**src/rtl/piece_controller.sv**
```systemverilog
// piece_controller: active falling piece FSM and lock-interface initiator for the board block
// Ports:
//   clk, reset (async, active-low)
//   start, piece_type[2:0], drop_tick, move_left, move_right, rotate  - control pulses
//   occupancy[row][col] (16x16 grid, cols 0/11 walls), game_over      - board feedback
//   lock_out, piece_map_out[15:0], piece_x_out[3:0], piece_y_out[3:0] - lock request
//   active                                                             - display overlay valid
module piece_controller #(
  parameter int SPAWN_X = 4,
  parameter int SPAWN_Y = 0
) (
  input  logic              clk,
  input  logic              reset,
  input  logic              start,
  input  logic [2:0]        piece_type,
  input  logic              drop_tick,
  input  logic              move_left,
  input  logic              move_right,
  input  logic              rotate,
  input  logic [15:0][15:0] occupancy,
  input  logic              game_over,
  output logic              lock_out,
  output logic [15:0]       piece_map_out,
  output logic [3:0]        piece_x_out,
  output logic [3:0]        piece_y_out,
  output logic              active
);
  typedef enum logic [2:0] {IDLE, SPAWN, FALL, LOCK, SETTLE, OVER} state_t;
  state_t state;
  logic [2:0] kind;
  logic [15:0] spawn_map, rot_map;
  logic [4:0] x5, y5;
  logic hit_spawn, hit_down, hit_rot, hit_left, hit_right;
  // Positions are widened so x-1 below column 0 becomes a large value and reads as off-board.
  function automatic logic hit(input logic [15:0] m, input logic [4:0] px, input logic [4:0] py,
                               input logic [15:0][15:0] occ);
    logic h;
    logic [5:0] c, r;
    h = 1'b0;
    for (int dy = 0; dy < 4; dy++)
      for (int dx = 0; dx < 4; dx++) begin
        c = {1'b0, px} + 6'(dx);
        r = {1'b0, py} + 6'(dy);
        if (m[15-(dy*4+dx)] && (c < 6'd1 || c > 6'd10 || r > 6'd15 || occ[r[3:0]][c[3:0]]))
          h = 1'b1;
      end
    return h;
  endfunction
  // Clockwise: new[dy][dx] = old[3-dx][dy].
  function automatic logic [15:0] rot(input logic [15:0] m);
    logic [15:0] n;
    for (int dy = 0; dy < 4; dy++)
      for (int dx = 0; dx < 4; dx++)
        n[15-(dy*4+dx)] = m[15-((3-dx)*4+dy)];
    return n;
  endfunction
  assign spawn_map = piece_type == 3'd1 ? 16'h6600 :
                     piece_type == 3'd2 ? 16'h4E00 :
                     piece_type == 3'd3 ? 16'h6C00 :
                     piece_type == 3'd4 ? 16'hC600 :
                     piece_type == 3'd5 ? 16'h8E00 :
                     piece_type == 3'd6 ? 16'h2E00 : 16'h0F00;
  assign x5        = {1'b0, piece_x_out};
  assign y5        = {1'b0, piece_y_out};
  assign rot_map   = kind == 3'd1 ? piece_map_out : rot(piece_map_out);
  assign hit_spawn = hit(spawn_map, 5'(SPAWN_X), 5'(SPAWN_Y), occupancy);
  assign hit_down  = hit(piece_map_out, x5, y5 + 5'd1, occupancy);
  assign hit_rot   = hit(rot_map, x5, y5, occupancy);
  assign hit_left  = hit(piece_map_out, x5 - 5'd1, y5, occupancy);
  assign hit_right = hit(piece_map_out, x5 + 5'd1, y5, occupancy);
  always_ff @(posedge clk or negedge reset) begin
    if (!reset) begin
      state         <= IDLE;
      kind          <= 3'd0;
      lock_out      <= 1'b0;
      piece_map_out <= 16'h0;
      piece_x_out   <= 4'd0;
      piece_y_out   <= 4'd0;
      active        <= 1'b0;
    end else begin
      case (state)
        IDLE: if (start) state <= SPAWN;
        SPAWN: begin
          piece_map_out <= spawn_map;
          piece_x_out   <= 4'(SPAWN_X);
          piece_y_out   <= 4'(SPAWN_Y);
          kind          <= piece_type;
          active        <= 1'b1;
          lock_out      <= hit_spawn;
          state         <= hit_spawn ? LOCK : FALL;
        end
        FALL: begin
          if (drop_tick) begin
            if (hit_down) begin
              lock_out <= 1'b1;
              state    <= LOCK;
            end else piece_y_out <= piece_y_out + 4'd1;
          end else if (rotate) begin
            if (!hit_rot) piece_map_out <= rot_map;
          end else if (move_left) begin
            if (!hit_left) piece_x_out <= piece_x_out - 4'd1;
          end else if (move_right) begin
            if (!hit_right) piece_x_out <= piece_x_out + 4'd1;
          end
        end
        LOCK: begin
          lock_out <= 1'b0;
          active   <= 1'b0;
          state    <= SETTLE;
        end
        SETTLE: state <= game_over ? OVER : SPAWN;
        default: state <= state;
      endcase
    end
  end
endmodule
```
**config.mk**
```make
export PLATFORM = asap7
export DESIGN_NAME = piece_controller
export DESIGN_NICKNAME = d
export VERILOG_FILES = /design/src/rtl/piece_controller.sv
export SDC_FILE = /design/constraint.sdc
export NUM_CORES = 1
export LEC_CHECK = 0
export BUFFER_PORTS_ARGS = -buffer_cell BUFx2_ASAP7_75t_R
export CORE_MARGIN = 1
export CORE_UTILIZATION = 45
export CORNER = BC
export DETAILED_ROUTE_END_ITERATION = 16
export HOLD_SLACK_MARGIN = 12.0
export PLACE_DENSITY_LB_ADDON = 0.08
export RECOVER_POWER = 100
export SLEW_MARGIN = 15
export SYNTH_ARGS = -nofsm -noshare
export SYNTH_HDL_FRONTEND = slang
export SYNTH_SLANG_ARGS = --single-unit
```
**constraint.sdc**
```tcl
# times in ps, capacitances in fF
create_clock -name clk -period 420 [get_ports clk]
set_clock_uncertainty 20 [all_clocks]
set_input_delay 21 -clock clk [delete_from_list [all_inputs] [get_ports clk]]
set_output_delay 21 -clock clk [all_outputs]
set_load 0.5 [all_outputs]
```
==> key figures, run 1 <==
Outcome
  – Status: finished, violations left
  – Failing checks: setup timing

Setup path
  – CP max FO: 43
  – Largest stage delay, worst path: roughly 48 ps
  – Worst Setup End Kind: flip-flop
  – CP cell instances: BUFx6f -> BUFx12f -> BUFx3 -> OA211x2 -> OR3x1 -> AO33x2 -> OR2x2 -> OA222x2 -> OA211x2 -> AND2x2 -> OA222x2 -> AND4x1 -> AO21x1 -> BUFx6f -> NAND2x2 -> OA22x2
  – Worst R2R End: piece_map_out[10]$_DFFE_PN0P_
  – CP top delay family: compound AO/OA/AOI/OAI gates
  – CP max-delay cell: DFFASRHQNx1
  – Critical R2R Launch: piece_y_out[0]$_DFFE_PN0P_
  – Worst setup path class: flip-flop to flip-flop
  – CP arrival: between 400 and 500 ps
  – R2R depth: 16
  – Worst setup SP type: flip-flop
  – Worst path required time: 423 ps
  – R2r setup slk: -47 ps
  – WP buf/inv: 4

GRT
  – Gr usage total: between 10% and 20%
  – Largest net degree at the start of global routing: between 60 and 70
  – Global route overflow: 0
  – First-pass GRT wire length: 17.4 mm
  – Vias in the first global route: approximately 28000

Place
  – GPL Wtd Cong: 0.697
  – Placed Instances: approximately 3400
  – HPWL after detailed placement: 10.2 mm
  – IO Port Bufs: 292

Timing
  – Setup Viol. Count Final: 26
  – FMAX: ~2100 MHz
  – Final hold slack: roughly 14 ps
  – Final Cycle Share: 111%
  – Fin. max-slew vios: 0
  – Post-layout minimum cycle time: between 400 and 500 ps
  – Worst-margin pin slew: about 120 ps
  – Setup WS post-layout: -46.8 ps
  – Setup TNS: -1058 ps
  – Slew Limit Headroom: a little under two thirds
  – Unrepaired setup endpoints after global routing: yes
  – Final hold viol count: 0

Finish
  – Commonest non-fill, non-tap cell in the layout: OA211x2
  – Share of layout cells above drive strength 1: 51.6%
  – Area grow syn2layout: 19.9%
  – Commonest cells after routing, fill and taps aside: 440 x OA211x2, 338 x NAND2x1, 310 x BUFx2
  – Multi-input gate area: roughly 240 um^2
  – Layout Cells excl Fill: between 3000 and 4000
  – Final nets: 3555
  – Diodes inserted: 0
  – Util after Layout: between 50% and 60%
  – Fillers: ~3600
  – Register area: between 10 and 15 um^2

Logic synthesis
  – Mapped Area: 281 um^2
  – Synth top area share: 18.2%
  – Async SR Flop Fraction: 100%
  – Seq cells post-synth: 32
  – Mapped Avg Cell Area: approximately 0.1 um^2
  – Cell taking the most area after synthesis: OA211x2
  – Post-synthesis sequential area ratio: between 4 and 5%
  – Top post-synthesis cells by area: OA211x2 18%, NAND2x1 11%, AO21x1 8.5%, OR3x1 6.7%, AND2x2 6.4%
  – Distinct cells, synth: 48
  – Syn. warnings: 1
  – Dominant synthesized flop cell: DFFASRHQNx1
  – Syn Inst Count: 2819

Clock network
  – Num CTS Buffers: 5
  – Sink Count: 32
  – CTS max path bufs: 2
  – H-tree Lvls: 2
  – Root buffer cell: BUFx8
  – Clock Latency Late Sink: approximately 37 ps
  – Clk slew on worst S/H paths: about 11 ps
  – CTS tree: built

Routing
  – DRC Markers: 0
  – Detailed Routing Iterations Pass 1: 4
  – Vias: 33100
  – Post-route ant nets: 0
  – DR iter-0 viols: approximately 1100
  – WL/cell: between 3 and 4 um
  – Total Wirelength: around 12 mm
  – DR vias/cell: between 9 and 10

Floorplanning
  – Row count: between 90 and 100
  – Initial Util: between 40% and 50%
  – Die area: ~730 um^2
  – Io pins: approximately 300
  – Die height: around 27 um
  – Core Area: ~620 um^2
  – Die width: approximately 27 um

Pwr
  – Worst vdd ir: 6380 uV
  – PD cells: ~22000 nW/um^2
  – Pleak: 267 nW

Hold path
  – Worst Hold Class: input pin to flip-flop
  – Worst Hold Endpoint: piece_x_out[3]$_DFFE_PN0P_
  – Min-delay src: move_left
  – Hold Path Cell Cnt: 4

Run
  – Max-cap viol count: 0
-- Yosys cell counts (all sizes together) (21+ instances only) --
| cell | count |
|---|---|
| NAND2 | 343 |
| AOI21 | 29 |
| AND2 | 207 |
| OA33 | 36 |
| OR2 | 58 |
| AO22 | 39 |
| DFFASRHQN | 32 |
| NOR2 | 34 |
| OR4 | 48 |
| AO32 | 29 |
| INV | 276 |
| AO21 | 273 |
| OA22 | 28 |
| AO221 | 26 |
| AND3 | 74 |
| AOI211 | 31 |
| OAI21 | 25 |
| OAI22 | 21 |
| OR3 | 215 |
| AND4 | 37 |
| BUF | 283 |
| OA21 | 102 |
| OA211 | 440 |
-- layout make-up --
class | count | area share (%)
inverter | 276 | 3.62
sequential | 32 | 3.60
tap | 184 | 1.59
tie | 32 | 0.415
clock buffer | 7 | 0.350
multi-input combinational | 2228 | 70.0
timing repair buffer | 712 | 20.5
-- report_power, final --
group          leakage (nW)  internal [mW]  total (mW)  switching, mW
sequential             3.56          0.161       0.249         0.0881
combinational           263           3.62        7.05           3.43
clock                  1.03         0.0727       0.115         0.0426
total                   267           3.86        7.42           3.56
-- state kept, by name, summed over array words and instances, names as in the netlist --
name and cells:
piece_y_out 4, lock_out 1, piece_map_out 16, kind 3, state 3, piece_x_out 4, active 1
-- layer usage --
metal | global-route usage [%] | wire length (um) | up-vias
M6 | 0.568 | 53 | 6
M1 | - | - | 11400
M3 | 37.8 | 5640 | 3784
M5 | 4.49 | 520 | 44
M7 | 0.130 | 9 | -
M2 | 42.5 | 3880 | 17300
M4 | 9.58 | 2360 | 522
-- through the flow --
step                      area (um^2)  total power [mW]  setup WS (ps)
after CTS                         336              7.21          -31.9
final                             337              7.42          -46.8
after detailed placement          326              6.88          -41.5
after global routing              337              7.53          -45.5
after floorplan                   285              5.19          -20.4
after global placement            326              6.85          -38.7
-- tightest hold or removal path: stages --
cell	delay, ps
BUFx2	15
OA21x2	20
NOR3x1	10
AO221x1	16
-- how the worst max path moves through the flow --
stage,slack [ps],to,cells past startpoint,startpoint
2_1_floorplan,-20,piece_map_out[7]$_DFFE_PN0P_,19,piece_y_out[1]$_DFFE_PN0P_
3_3_place_gp,-39,piece_map_out[10]$_DFFE_PN0P_,16,piece_y_out[1]$_DFFE_PN0P_
3_5_place_dp,-42,piece_map_out[1]$_DFFE_PN0P_,17,piece_y_out[1]$_DFFE_PN0P_
4_1_cts,-32,piece_x_out[0]$_DFFE_PN0P_,19,piece_y_out[0]$_DFFE_PN0P_
5_1_grt,-45,piece_x_out[0]$_DFFE_PN0P_,16,piece_y_out[0]$_DFFE_PN0P_
6_report,-47,piece_map_out[10]$_DFFE_PN0P_,16,piece_y_out[0]$_DFFE_PN0P_
-- timing repair --
item                                    4_1_cts  5_1_grt
cloned                                        8        2
endpoints found under the setup margin       26       26
hold buffers                                 15        0
pin swaps                                    15        5
gates resized for setup                      83       25
setup buffers                                18        4
endpoints found under the hold margin        47        0
-- cell families (layout without fill, tap and decap cells) --
group / after synthesis / in the layout / synth area share [%]
compound gates: 1160 / 1160 / 48.6
xor+xnor: 16 / 16 / 0.912
fa+ha+maj: 1 / 1 / 0.0725
buf+inv: 559 / 995 / 12.3
flops: 32 / 32 / 4.31
other cells: 1 / 32 / 0.0155
simple gates: 1050 / 1051 / 33.7
(Power assumes the default switching activity.)
==> run 2, diff against run 1 <==
--- a/config.mk
+++ b/config.mk
@@ -5,7 +5,7 @@
 export SDC_FILE = /design/constraint.sdc
 export NUM_CORES = 1
 export LEC_CHECK = 0
-export BUFFER_PORTS_ARGS = -buffer_cell BUFx2_ASAP7_75t_R
+export BUFFER_PORTS_ARGS = -buffer_cell BUFx4_ASAP7_75t_R
 export CORE_MARGIN = 1
 export CORE_UTILIZATION = 45
 export CORNER = BC
==> key figures, run 2 (synthesis gave the netlist of run 1 again) <==
Routing
  – Wire length on M2: 3.94 mm (+1.4%)
  – Vias: 33500 (+1.3%)
  – M4 WL post-DR: 2.37 mm (+0.64%)
  – DRC Markers: 0 (unchanged)
  – Total Wirelength: 12.7 mm (+2.2%)
  – Detailed Routing Iterations Pass 1: 6 (+2)
  – DR iter-0 viols: 1236 (+16%)
  – Post-route ant nets: 0 (unchanged)
  – M3 wire length: 5.73 mm (+1.5%)
  – DR vias/cell: 9.63 (+1.1%)
  – WL/cell: 3.66 um (+1.9%)

Timing
  – Final hold viol count: 0 (unchanged)
  – Unrepaired setup endpoints after global routing: yes
  – Worst-margin pin slew: 109 ps (-7.43 ps)
  – Fin. max-slew vios: 0 (unchanged)
  – Setup WS post-layout: -62.0 ps (-15.2 ps)
  – Final Cycle Share: 115% (+3.6 points)
  – Post-layout minimum cycle time: 482 ps (+15.2 ps)
  – Setup Viol. Count Final: 26 (unchanged)
  – Slew Limit Headroom: 66.0% (+2.3 points)
  – FMAX: 2070 MHz (-3.2%)
  – Setup TNS: -1410 ps (-352 ps)

GRT
  – Largest net degree at the start of global routing: 53 (-18%)
  – Global route overflow: 0 (unchanged)
  – Gr usage total: 19.7% (+0.30 points)
  – First-pass GRT wire length: 17.6 mm (+1.3%)
  – Vias in the first global route: 28100 (+0.10%)

Place
  – DP Area: 336 um^2 (+3.0%)
  – GPL Wtd Cong: 0.736 (+5.6%)
  – IO Port Bufs: 292 (unchanged)
  – Placed Instances: 3434 (+0.50%)
  – HPWL after detailed placement: 10.4 mm (+2.3%)

Setup path
  – Worst R2R End: piece_map_out[12]$_DFFE_PN0P_
  – Critical R2R Launch: piece_y_out[0]$_DFFE_PN0P_
  – CP max FO: 46 (+7.0%)
  – Worst setup SP type: flip-flop
  – Worst Setup End Kind: flip-flop
  – Worst path required time: 421 ps (-2 ps)
  – CP arrival: 483 ps (+14 ps)
  – R2r setup slk: -62 ps (-15 ps)
  – R2R depth: 16 (unchanged)
  – Worst setup path class: flip-flop to flip-flop

Clock network
  – H-tree Lvls: 2 (unchanged)
  – Root buffer cell: BUFx8
  – Clock Latency Late Sink: 38 ps (about the same)
  – Sink Count: 32 (unchanged)
  – Num CTS Buffers: 5 (unchanged)
  – Clk slew on worst S/H paths: 13 ps (+2 ps)
  – CTS tree: built
  – CTS max path bufs: 2 (unchanged)

Floorplanning
  – Row count: 92 (unchanged)
  – Die width: 27.0 um (unchanged)
  – Io pins: 293 (unchanged)
  – Die height: 27.0 um (unchanged)
  – Initial Util: 45.4% (unchanged)
  – Core Area: 620 um^2 (unchanged)
  – Die area: 729 um^2 (unchanged)

Hold path
  – Min-delay src: drop_tick
  – Hold Path Cell Cnt: 4 (unchanged)
  – Worst Hold Endpoint: piece_y_out[3]$_DFFE_PN0P_
  – Worst Hold Class: input pin to flip-flop

Pwr
  – Worst vdd ir: 6520 uV (+2.1%)
  – PD cells: 21100 nW/um^2 (-4.2%)
  – Pleak: 277 nW (+3.5%)

Finish
  – Finished Cell Area: 346 um^2 (+2.5%)
  – Commonest non-fill, non-tap cell in the layout: OA211x2
  – Diodes inserted: 0 (unchanged)
  – Final nets: 3563 (+0.23%)
  – Share of layout cells above drive strength 1: 51.7% (+0.12 points)
  – Max reg flops: 16 (unchanged)
  – Layout Cells excl Fill: 3479 (+0.23%)
  – Commonest cells after routing, fill and taps aside: 440 x OA211x2, 337 x NAND2x1, 293 x BUFx4
  – Biggest regs: piece_map_out (16), piece_x_out (4), piece_y_out (4)
  – Reg with most FFs: piece_map_out
  – Area grow syn2layout: 22.9%

Outcome
  – Status: finished, violations left
  – Failing checks: setup timing

Run
  – Max-cap viol count: 0 (unchanged)
run 2: cell types whose count changed in the layout (fill, tap and decap cells not counted), sizes merged:
cell	change
NAND2	-1
BUF	+9
run 2: area by class of cell:
cell class | instances | area (um^2)
fillers | 3661 | 274
multi-input cells | 2227 | 236
repair buffers | 721 | 77.4
inverters | 276 | 12.2
flip-flops and latches | 32 | 12.1
well taps | 184 | 5.37
tie cells | 32 | 1.40
clock buffers | 7 | 1.18
run 2: critical path, stage by stage, from the launching register on:
cell         delay [ps]
DFFASRHQNx1          53
BUFx6f               22
INVx6                13
BUFx12f              28
OA211x2              41
OA33x2               29
OA211x2              35
AND2x2               18
OR3x1                19
AO32x2               34
AND3x1               17
OR3x1                21
AND4x1               14
AO21x1               18
OA21x2               20
BUFx4f               19
OAI22x1               9
run 2: power by group:
part	internal, mW	total [mW]	switching (mW)
clock network	0.0728	0.116	0.0430
logic	3.58	6.91	3.34
registers	0.163	0.254	0.0906
total	3.81	7.28	3.47
run 2: stage by stage:
| stage | total power [mW] | hold WS, ps | util, % | setup slack [ps] |
|---|---|---|---|---|
| after floorplan | 5.19 | -15.9 | - | -20.4 |
| after global placement | 6.73 | 14.3 | 54.2 | -48.0 |
| after detailed placement | 6.76 | 14.5 | 54.2 | -47.7 |
| after CTS | 7.01 | 13.1 | 55.3 | -38.2 |
| after global routing | 7.38 | 13.7 | 55.8 | -54.1 |
| final | 7.28 | 12.1 | 55.8 | -62.0 |
run 2: layer usage:
layer / part of all wire [%] / up-vias / global-route usage (%)
M2: 31 / 17700 / 43.3
M5: 5.0 / 44 / 5.43
M7: 0 / - / 0
M3: 45 / 3799 / 38.1
M4: 19 / 545 / 9.21
M6: 0.46 / 4 / 0.687
M1: - / 11400 / -
run 2: timing repair:
item	CTS	global route
pin swaps	23	12
setup endpoints to repair	26	26
hold buffers	12	0
setup buffers	12	5
gates cloned	6	5
endpoints found under the hold margin	45	0
resized for setup	60	24
run 2: worst max path at each step:
stage                          startpoint                       endpoint  slack (ps)  cells past startpoint
6_report       piece_y_out[0]$_DFFE_PN0P_  piece_map_out[12]$_DFFE_PN0P_         -62                     16
5_1_grt        piece_y_out[0]$_DFFE_PN0P_  piece_map_out[10]$_DFFE_PN0P_         -54                     16
3_5_place_dp   piece_y_out[1]$_DFFE_PN0P_  piece_map_out[10]$_DFFE_PN0P_         -48                     16
4_1_cts        piece_y_out[1]$_DFFE_PN0P_  piece_map_out[10]$_DFFE_PN0P_         -38                     17
2_1_floorplan  piece_y_out[1]$_DFFE_PN0P_   piece_map_out[7]$_DFFE_PN0P_         -20                     19
3_3_place_gp   piece_y_out[1]$_DFFE_PN0P_  piece_map_out[10]$_DFFE_PN0P_         -48                     16
==> run 3, diff against run 2 <==
--- a/config.mk
+++ b/config.mk
@@ -6,7 +6,8 @@
 export NUM_CORES = 1
 export LEC_CHECK = 0
 export BUFFER_PORTS_ARGS = -buffer_cell BUFx4_ASAP7_75t_R
-export CORE_MARGIN = 1
+export CAP_MARGIN = 25
+export CORE_MARGIN = 2
 export CORE_UTILIZATION = 45
 export CORNER = BC
 export DETAILED_ROUTE_END_ITERATION = 16
==> key figures, run 3 (synthesis gave the netlist of run 1 again) <==
Place
  – GPL Wtd Cong: 0.756 (+2.8%)
  – Dpl ws: -53.5 ps (-5.77 ps)
  – IO Port Bufs: 292 (unchanged)
  – DP Area: 338 um^2 (+0.56%)
  – HPWL after detailed placement: 10.8 mm (+3.6%)

Timing
  – Unrepaired setup endpoints after global routing: yes
  – Slew Limit Headroom: 62.5% (-3.5 points)
  – Fin. max-slew vios: 0 (unchanged)
  – Post-layout minimum cycle time: 471 ps (-11.5 ps)
  – Worst-margin pin slew: 120 ps (+11.3 ps)
  – Final Cycle Share: 112% (-2.7 points)
  – FMAX: 2130 MHz (+2.4%)
  – Setup WS post-layout: -50.5 ps (+11.5 ps)
  – Final hold slack: 13.6 ps (+1.51 ps)
  – Final hold viol count: 0 (unchanged)
  – Setup Viol. Count Final: 26 (unchanged)

Finish
  – Finished Cell Area: 345 um^2 (-0.18%)
  – Commonest cells after routing, fill and taps aside: 440 x OA211x2, 334 x NAND2x1, 294 x BUFx4
  – Final nets: 3573 (+0.28%)
  – Share of layout cells above drive strength 1: 51.8% (+0.086 points)
  – Biggest regs: piece_map_out (16), piece_x_out (4), piece_y_out (4)
  – Multi-input gate area: 236 um^2 (-0.17%)
  – Commonest non-fill, non-tap cell in the layout: OA211x2
  – Util after Layout: 55.7% (-0.10 points)
  – Register area: 12.1 um^2 (unchanged)
  – Fillers: 3595 (-1.8%)
  – Area grow syn2layout: 22.7%
  – Max reg flops: 16 (unchanged)
  – Diodes inserted: 0 (unchanged)
  – Reg with most FFs: piece_map_out

Clock network
  – Clock Latency Late Sink: 37 ps (about the same)
  – Root buffer cell: BUFx8
  – H-tree Lvls: 2 (unchanged)
  – Sink Count: 32 (unchanged)
  – Clk slew on worst S/H paths: 12 ps (-2 ps)
  – CTS max path bufs: 2 (unchanged)
  – CTS tree: built
  – Num CTS Buffers: 5 (unchanged)

Outcome
  – Failing checks: setup timing
  – Status: finished, violations left

Routing
  – Vias: 33400 (-0.43%)
  – WL/cell: 3.73 um (+1.9%)
  – Post-route ant nets: 0 (unchanged)
  – DR vias/cell: 9.56 (-0.72%)
  – Detailed Routing Iterations Pass 1: 5 (-1)
  – DRC Markers: 0 (unchanged)
  – DR iter-0 viols: 1122 (-9.2%)
  – Total Wirelength: 13.0 mm (+2.2%)

GRT
  – Vias in the first global route: 28200 (+0.38%)
  – Global route overflow: 0 (unchanged)
  – Gr usage total: 17.5% (-2.2 points)
  – Largest net degree at the start of global routing: 44 (-17%)
  – First-pass GRT wire length: 18.0 mm (+2.1%)

Pwr
  – Pleak: 275 nW (-0.53%)
  – Worst vdd ir: 6540 uV (+0.32%)
  – Net Sw Power: 3.45 mW (-0.55%)
  – Switching Fraction: 47.8% (+0.10 points)
  – Comb power frac: 94.9% (about the same)
  – Clock network power share: 1.6% (about the same)
  – PD cells: 20900 nW/um^2 (-0.58%)
  – Internal Power: 3.78 mW (-0.96%)
  – Register share of total power: 3.5% (about the same)

Floorplanning
  – Row count: 92 (unchanged)
  – Die width: 29.0 um (+7.4%)
  – Die height: 29.0 um (+7.4%)
  – Die area: 841 um^2 (+15%)
  – Initial Util: 45.4% (unchanged)
  – Io pins: 293 (unchanged)
  – Core Area: 620 um^2 (unchanged)

Setup path
  – CP max FO: 40 (-13%)
  – Worst path required time: 421 ps (about the same)
  – CP arrival: 471 ps (-12 ps)
  – Worst setup SP type: flip-flop
  – Worst setup path class: flip-flop to flip-flop
  – Worst Setup End Kind: flip-flop

Hold path
  – Worst Hold Class: input pin to flip-flop

Run
  – Max-cap viol count: 0 (unchanged)
==> run 3: changes by cell type in the layout (fill, tap and decap cells not counted), sizes merged <==
cell | previous run | this run
BUF | 728 | 738
==> run 3: per-layer routing <==
layer	track usage, %	wire, um
M2	37.3	3980
M3	33.7	5820
M4	9.59	2510
M5	4.89	669
M6	0.416	39
M7	0.207	8
==> run 3: final timing paths <==
kind                                                  to  cells after the start  slack, ps                  startpoint
setup / recovery            piece_map_out[3]$_DFFE_PN0P_                     18        -51  piece_y_out[0]$_DFFE_PN0P_
hold / removal                      lock_out$_DFFE_PN0P_                      4         14                   drop_tick
setup reg to reg            piece_map_out[3]$_DFFE_PN0P_                     18        -51  piece_y_out[0]$_DFFE_PN0P_
hold reg to reg                       active$_DFFE_PN0P_                      2         28          active$_DFFE_PN0P_
max in group asynchronous  piece_map_out[12]$_DFFE_PN0P_                      4        333                       reset
min in group asynchronous           lock_out$_DFFE_PN0P_                      4         18                       reset
==> run 3: metrics by stage <==
step	TNS, ps	total power [mW]	instances
after floorplan	-329	5.19	2850
after global placement	-1231	6.76	3447
after detailed placement	-1178	6.78	3447
after CTS	-925	7.02	3483
after global routing	-1244	7.33	3489
final	-1180	7.23	3489
==> run 3: what timing repair did <==
action                                 4_1_cts  5_1_grt
hold buffers                                12        0
setup endpoints to repair                   26       26
endpoints found under the hold margin       45        0
setup buffers                               14        3
resized for setup                           39       25
pin swaps                                   23        7
gates cloned                                 3        3
==> run 3: worst max-delay path, stage by stage, from the launching register on <==
cell	delay [ps]
DFFASRHQNx1	42
BUFx6f	17
BUFx3	20
BUFx6f	20
BUFx12f	24
BUFx3	17
OA211x2	28
OR3x1	22
AO33x2	33
OR2x2	20
OA222x2	23
OA211x2	26
AND2x2	18
OA222x2	23
AND4x1	13
AO21x2	20
OA21x2	19
BUFx6f	18
OAI22x1	10
==> run 3: power by group through the flow <==
stage	clock network, mW	logic, mW	registers, mW
finish	0.117	6.86	0.253
detailed placement	0	6.52	0.256
CTS	0.117	6.65	0.251
global route	0.121	6.95	0.256
floorplan	0	5.00	0.195
global placement	0	6.50	0.256
==> run 3: cell type report <==
| class | count | area share, % |
|---|---|---|
| clock buffer | 7 | 0.355 |
| inverter | 276 | 3.53 |
| multi-input combinational | 2227 | 68.3 |
| sequential | 32 | 3.51 |
| tap | 184 | 1.55 |
| tie | 32 | 0.405 |
| timing repair buffer | 731 | 22.3 |
